**src/rtl/audio_pkg.sv**
```systemverilog
// Shared audio definitions: default I2S slot size and the serializer load-word builder.
package audio_pkg;

    localparam int I2S_SLOT_BITS_DEFAULT = 32;
    localparam int MAX_SLOT_BITS         = 64;

    // Left-justified slot word: one I2S delay bit, the sample MSB first, then zero padding.
    function automatic logic [MAX_SLOT_BITS-1:0] slot_word(
        input logic [MAX_SLOT_BITS-1:0] sample,
        input int unsigned              sample_width
    );
        logic [MAX_SLOT_BITS-1:0] mask;
        mask = (64'd1 << sample_width) - 64'd1;
        return (sample & mask) << (MAX_SLOT_BITS - 1 - sample_width);
    endfunction

endpackage

```
**src/rtl/i2s_frame_fifo.sv**
```systemverilog
// Synchronous frame FIFO with occupancy level; pushes when full and pops when empty are dropped.
module i2s_frame_fifo #(
    parameter int WIDTH = 32,
    parameter int DEPTH = 4
) (
    input  logic                   clk,
    input  logic                   reset,
    input  logic                   push,
    input  logic                   pop,
    input  logic [WIDTH-1:0]       wdata,
    output logic [WIDTH-1:0]       rdata,
    output logic [$clog2(DEPTH):0] level,
    output logic                   full,
    output logic                   empty
);

    localparam int AW = $clog2(DEPTH);
    localparam logic [AW:0]   LEVEL_FULL = (AW+1)'(DEPTH);
    localparam logic [AW:0]   LEVEL_ONE  = (AW+1)'(1);
    localparam logic [AW-1:0] PTR_ONE    = AW'(1);

    logic [WIDTH-1:0] mem [DEPTH];
    logic [AW-1:0]    wr_ptr;
    logic [AW-1:0]    rd_ptr;
    logic             do_push;
    logic             do_pop;

    assign full    = (level == LEVEL_FULL);
    assign empty   = (level == '0);
    assign do_push = push && !full;
    assign do_pop  = pop && !empty;
    assign rdata   = mem[rd_ptr];

    // NOTE: sequential state uses <= so every register samples pre-edge values.
    always_ff @(posedge clk or posedge reset) begin
        if (reset) begin
            wr_ptr <= '0;
            rd_ptr <= '0;
            level  <= '0;
            // NOTE: storage is cleared on reset because a repeated-frame underflow may replay it; this forces flops, not RAM.
            for (int i = 0; i < DEPTH; i++) begin
                mem[i] <= '0;
            end
        end else begin
            if (do_push) begin
                mem[wr_ptr] <= wdata;
                wr_ptr      <= wr_ptr + PTR_ONE;
            end
            if (do_pop) begin
                rd_ptr <= rd_ptr + PTR_ONE;
            end
            if (do_push && !do_pop) begin
                level <= level + LEVEL_ONE;
            end else if (do_pop && !do_push) begin
                level <= level - LEVEL_ONE;
            end
        end
    end

endmodule

```
**src/rtl/i2s_stereo_tx.sv**
```systemverilog
// Stereo I2S serializer: frame FIFO, bit-clock divider, slot sequencing, mono and underflow handling.
module i2s_stereo_tx
    import audio_pkg::*;
#(
    parameter int SAMPLE_WIDTH   = 16,
    parameter int SLOT_BITS      = I2S_SLOT_BITS_DEFAULT,
    parameter int SCLK_DIV       = 4,
    parameter int FIFO_DEPTH     = 4,
    parameter int UNDERFLOW_ZERO = 0
) (
    input  logic                           clk,
    input  logic                           reset,
    input  logic                           sample_valid,
    output logic                           sample_ready,
    input  logic signed [SAMPLE_WIDTH-1:0] sample_left,
    input  logic signed [SAMPLE_WIDTH-1:0] sample_right,
    input  logic                           mono,
    output logic                           i2s_sclk,
    output logic                           i2s_lrck,
    output logic                           i2s_dac,
    output logic [$clog2(FIFO_DEPTH):0]    fifo_level,
    output logic                           underflow
);

    localparam int DIV_W = $clog2(SCLK_DIV);
    localparam int BIT_W = $clog2(SLOT_BITS);
    localparam int PAD_W = MAX_SLOT_BITS - SAMPLE_WIDTH;
    localparam logic [DIV_W-1:0] DIV_LAST = DIV_W'(SCLK_DIV - 1);
    localparam logic [DIV_W-1:0] DIV_HALF = DIV_W'(SCLK_DIV / 2);
    localparam logic [DIV_W-1:0] DIV_ONE  = DIV_W'(1);
    localparam logic [BIT_W-1:0] BIT_LAST = BIT_W'(SLOT_BITS - 1);
    localparam logic [BIT_W-1:0] BIT_ONE  = BIT_W'(1);

    typedef struct packed {
        logic signed [SAMPLE_WIDTH-1:0] left;
        logic signed [SAMPLE_WIDTH-1:0] right;
    } frame_t;

    logic [DIV_W-1:0]               div_cnt;
    logic [DIV_W-1:0]               div_next;
    logic [BIT_W-1:0]               bit_cnt;
    logic                           started;
    logic                           shift_evt;
    logic                           slot_load;
    logic                           left_start;
    logic                           right_start;
    logic [MAX_SLOT_BITS-1:0]       shifter;
    logic [MAX_SLOT_BITS-1:0]       slot_ext;
    logic signed [SAMPLE_WIDTH-1:0] slot_sample;
    frame_t                         hold_q;
    frame_t                         hold_d;
    frame_t                         fifo_out;
    logic [2*SAMPLE_WIDTH-1:0]      fifo_rdata;
    logic                           mono_q;
    logic                           mono_d;
    logic                           fifo_pop;
    logic                           fifo_empty;
    logic                           fifo_full;
    logic                           underflow_d;

    i2s_frame_fifo #(
        .WIDTH (2 * SAMPLE_WIDTH),
        .DEPTH (FIFO_DEPTH)
    ) u_fifo (
        .clk   (clk),
        .reset (reset),
        .push  (sample_valid && sample_ready),
        .pop   (fifo_pop),
        .wdata ({sample_left, sample_right}),
        .rdata (fifo_rdata),
        .level (fifo_level),
        .full  (fifo_full),
        .empty (fifo_empty)
    );

    assign fifo_out     = fifo_rdata;
    assign sample_ready = !fifo_full;
    assign i2s_dac      = shifter[MAX_SLOT_BITS-1];

    // The very first shift event after reset is forced to be a (left) slot load.
    assign shift_evt   = (div_cnt == DIV_LAST);
    assign div_next    = shift_evt ? '0 : div_cnt + DIV_ONE;
    assign slot_load   = shift_evt && (!started || bit_cnt == BIT_LAST);
    assign left_start  = slot_load && i2s_lrck;
    assign right_start = slot_load && !i2s_lrck;

    always_comb begin
        // NOTE: defaults first so no path through this block leaves a signal unassigned (no latches).
        hold_d      = hold_q;
        mono_d      = mono_q;
        fifo_pop    = 1'b0;
        underflow_d = 1'b0;
        slot_sample = hold_q.right;
        if (left_start) begin
            mono_d = mono;
            if (!fifo_empty) begin
                fifo_pop = 1'b1;
                hold_d   = fifo_out;
            end else begin
                underflow_d = 1'b1;
                if (UNDERFLOW_ZERO != 0) begin
                    hold_d = '0;
                end
            end
            slot_sample = hold_d.left;
        end else if (right_start) begin
            slot_sample = mono_q ? hold_q.left : hold_q.right;
        end
        slot_ext = {{PAD_W{1'b0}}, slot_sample};
    end

    always_ff @(posedge clk or posedge reset) begin
        if (reset) begin
            div_cnt   <= '0;
            bit_cnt   <= '0;
            started   <= 1'b0;
            i2s_sclk  <= 1'b0;
            i2s_lrck  <= 1'b1;
            shifter   <= '0;
            hold_q    <= '0;
            mono_q    <= 1'b0;
            underflow <= 1'b0;
        end else begin
            div_cnt   <= div_next;
            i2s_sclk  <= (div_next >= DIV_HALF);
            underflow <= underflow_d;
            hold_q    <= hold_d;
            mono_q    <= mono_d;
            if (shift_evt) begin
                started <= 1'b1;
                if (slot_load) begin
                    bit_cnt  <= '0;
                    i2s_lrck <= ~i2s_lrck;
                    shifter  <= slot_word(slot_ext, SAMPLE_WIDTH);
                end else begin
                    bit_cnt <= bit_cnt + BIT_ONE;
                    shifter <= shifter << 1;
                end
            end
        end
    end

endmodule

```
**config.mk**
```make
export PLATFORM = asap7
export DESIGN_NAME = i2s_stereo_tx
export DESIGN_NICKNAME = d
export VERILOG_FILES = /design/src/rtl/audio_pkg.sv /design/src/rtl/i2s_frame_fifo.sv /design/src/rtl/i2s_stereo_tx.sv
export SDC_FILE = /design/constraint.sdc
export NUM_CORES = 1
export LEC_CHECK = 0
export ABC_AREA = 1
export BUFFER_PORTS_ARGS = -buffer_cell BUFx2_ASAP7_75t_R
export CAP_MARGIN = 20
export CORE_ASPECT_RATIO = 1.4
export CORE_UTILIZATION = 40
export CORNER = WC
export CTS_BUF_LIST = BUFx8_ASAP7_75t_R
export CTS_CLUSTER_DIAMETER = 50
export DETAILED_ROUTE_END_ITERATION = 10
export HOLD_SLACK_MARGIN = 12.0
export PLACE_DENSITY = 0.6
export SETUP_SLACK_MARGIN = 2.0
export SKIP_CTS_REPAIR_TIMING = 1
export SLEW_MARGIN = 40
export SYNTH_ARGS = -nofsm -noshare
export SYNTH_HDL_FRONTEND = slang
export SYNTH_SLANG_ARGS = --single-unit
```
**constraint.sdc**
```tcl
# times in ps, capacitances in fF
create_clock -name clk -period 2140 [get_ports clk]
set_input_delay 214 -clock clk [delete_from_list [all_inputs] [get_ports clk]]
set_output_delay 214 -clock clk [all_outputs]
set_load 2 [all_outputs]
```
==> results.toml <==
[timing]
finalSetupViolCount = 0
fmax_mhz = 1300
clock-skew-final_ps = 7.10
relSlewSlack_pct = 43.1
tightestPinTransition_ps = 182
tns_ps = 0
final_hold_viol_count = 0
final_max_slew_viol_count = 0
rsz0062_at_grt = "no"
min_period_ps = 768
post-route-period-util_pct = 35.9

[synth]
ys.warnings.count = 1
syn_area_per_cell_sq_um = 0.150
ys_types = 28
synth_cells = 1006
ys_seq_area_share_pct = 49.1
yosysTopAreaCellShare_pct = 49.1
async_flop_share_pct = 100
synthFlopType = "DFFASRHQNx1"
synth-seq-cells = 195
synth.area.top_cells = "DFFASRHQNx1 (49%), AO21x1 (11%), NAND2x1 (6.8%)"
netlist_area_sq_um = 151
synth_top_area_cell = "DFFASRHQNx1"

[layout]
fill_cells = 1913
fin_cells = 1402
antenna_cells = 0
drive_gt1_share_pct = 21.1
nNetsFinal = 1260
area_growth_pct = 13.2
mostFrequentLayoutCells = "DFFASRHQNx1 (195), TIEHIx1 (195), AO21x1 (194), NAND2x1 (117), NOR2x1 (111)"

[power]
p_per_area_mw_per_mm2 = 1820
power_leakage_nw = 1700
peakVddDrop_mv = 0.666

[floorplan]
initial_utilization_pct = 40.6
io_pins = 44
coreArea_sq_um = 371
die_h_um = 25.0
die_w_um = 18.4
rows = 84
die_area_sq_um = 459

[detailed_routing]
drtAntennaViolNets = 0
routed-wl-m4_um = 149
drt_iter0_drc = 171
drtPass1Iterations = 4
drcViolationCount = 0
avgViaCountPerCell = 6.63
wl_m2_mm = 1.08
top_layer_used = "M5"
drt-wirelength-per-cell_um = 1.98
vias = 9302
wl_mm = 2.78
dr_wl_m3_mm = 1.50

[run_status]
status = "completed"

[global_routing]
overflow = 0
grt_max_degree = 78
grt_usage_pct = 7.60
grt_pass1_wl_mm = 4.50
grt_pass1_vias = 8735

[setup_path]
crit_path_start_kind = "flip-flop"
crit_type = "reg2reg"
arrival_ps = 832
rrSetupSlack_ps = 1372
critPathMaxFanout = 20
end_kind = "flip-flop"
required_ps = 2204

[clocking]
root_buffer = "BUFx8"
cts_buffer_depth = 2
htreeDepth = 4
cts.sinks = 195
cts_buffers = 17
cts_tree = "built"
clkLatencyLatePin_ps = 95
clkTransAtPathRegs_ps = 27

[placed_design]
post-dp-hpwl_mm = 1.96
io_buffers = 43
placed_cells = 1369
place.gp.congestion = 0.543

[worst_hold_path]
min_path_type = "reg2reg"

[job]
max-cap-violations = 0
==> Yosys cell counts, types with 15 or more instances <==
| library cell | count |
|---|---|
| AOI211x1 | 15 |
| NOR2x1 | 111 |
| AOI21x1 | 24 |
| AND2x2 | 47 |
| OAI22x1 | 16 |
| INVx1 | 40 |
| OAI21x1 | 60 |
| NAND2x1 | 117 |
| BUFx2 | 45 |
| OA21x2 | 82 |
| DFFASRHQNx1 | 195 |
| AO21x1 | 194 |
==> path summary, 6_finish.rpt <==
check,start,to,cells after the start
setup / recovery,div_cnt[0],u_fifo.level[1],11
hold / removal,shifter[47],shifter[47],1
setup reg to reg,div_cnt[0],u_fifo.level[1],11
hold reg to reg,shifter[47],shifter[47],1
max in group asynchronous,reset,u_fifo.mem[43],4
min in group asynchronous,reset,bit_cnt[0],2
==> critical path, stage by stage, from the launching register on <==
cell and delay [ps]:
DFFASRHQNx1 105, INVx2 54, NAND2x2 77, INVx2 74, NAND3x2 77, INVx2 71
NAND2x1 30, BUFx2 103, NOR2x1 66, INVx1 29, AOI21x1 21, NOR2x1 16
==> metrics by stage <==
step	power (W)	util, %	hold slack [ps]	cell area, sq um	setup WS (ps)
2_1_floorplan	0.000246	-	78.9	159	743
3_3_place_gp	0.000254	43.6	83.9	162	1379
3_5_place_dp	0.000258	44.6	83.7	165	1372
4_1_cts	0.000312	45.7	84.5	169	1369
5_1_grt	0.000323	45.9	87.8	170	1328
6_report	0.000310	45.9	84.6	170	1372
==> registers in the layout (all words and copies together) (netlist names) <==
signal	cells
bit_cnt	5
u_fifo.wr_ptr	2
mono_q	1
started	1
u_fifo.level	3
i2s_lrck	1
u_fifo.mem	128
hold_q	32
div_cnt	2
shifter	17
u_fifo.rd_ptr	2
underflow	1
==> where the power goes <==
part	switching, W	total, W	internal [W]
sequential	0.0000202	0.000137	0.000116
clock	0.0000285	0.0000535	0.0000250
combinational	0.0000542	0.000120	0.0000651
total	0.000103	0.000310	0.000206
==> layout make-up <==
cell class | count | area [sq um] | area share (%)
clock buffers | 19 | 3.32 | 1.95
clock inverters | 10 | 0.758 | 0.445
inverters | 45 | 2.14 | 1.26
multi-input cells | 691 | 67.8 | 39.8
flip-flops and latches | 195 | 73.9 | 43.4
well taps | 168 | 4.90 | 2.87
tie cells | 195 | 8.53 | 5.01
repair buffers | 79 | 9.00 | 5.28
==> cells by family (layout without fill, tap and decap cells) <==
logic type      after synthesis  in the layout  synth area share [%]
buf+inv                     119            153                  5.78
other cells                   1            195                0.0291
xor+xnor                      7              7                 0.746
simple gates                290            290                  17.4
compound gates              394            394                  26.9
flops                       195            195                  49.1
==> metal layers <==
metal	GRT usage, %	vias to the layer above
M4	1.59	42
M6	0	0
M3	16.6	329
M1	-	3586
M2	16.9	5345
M5	1.80	0
M7	0	-
Power figures use the tool's default switching activity.
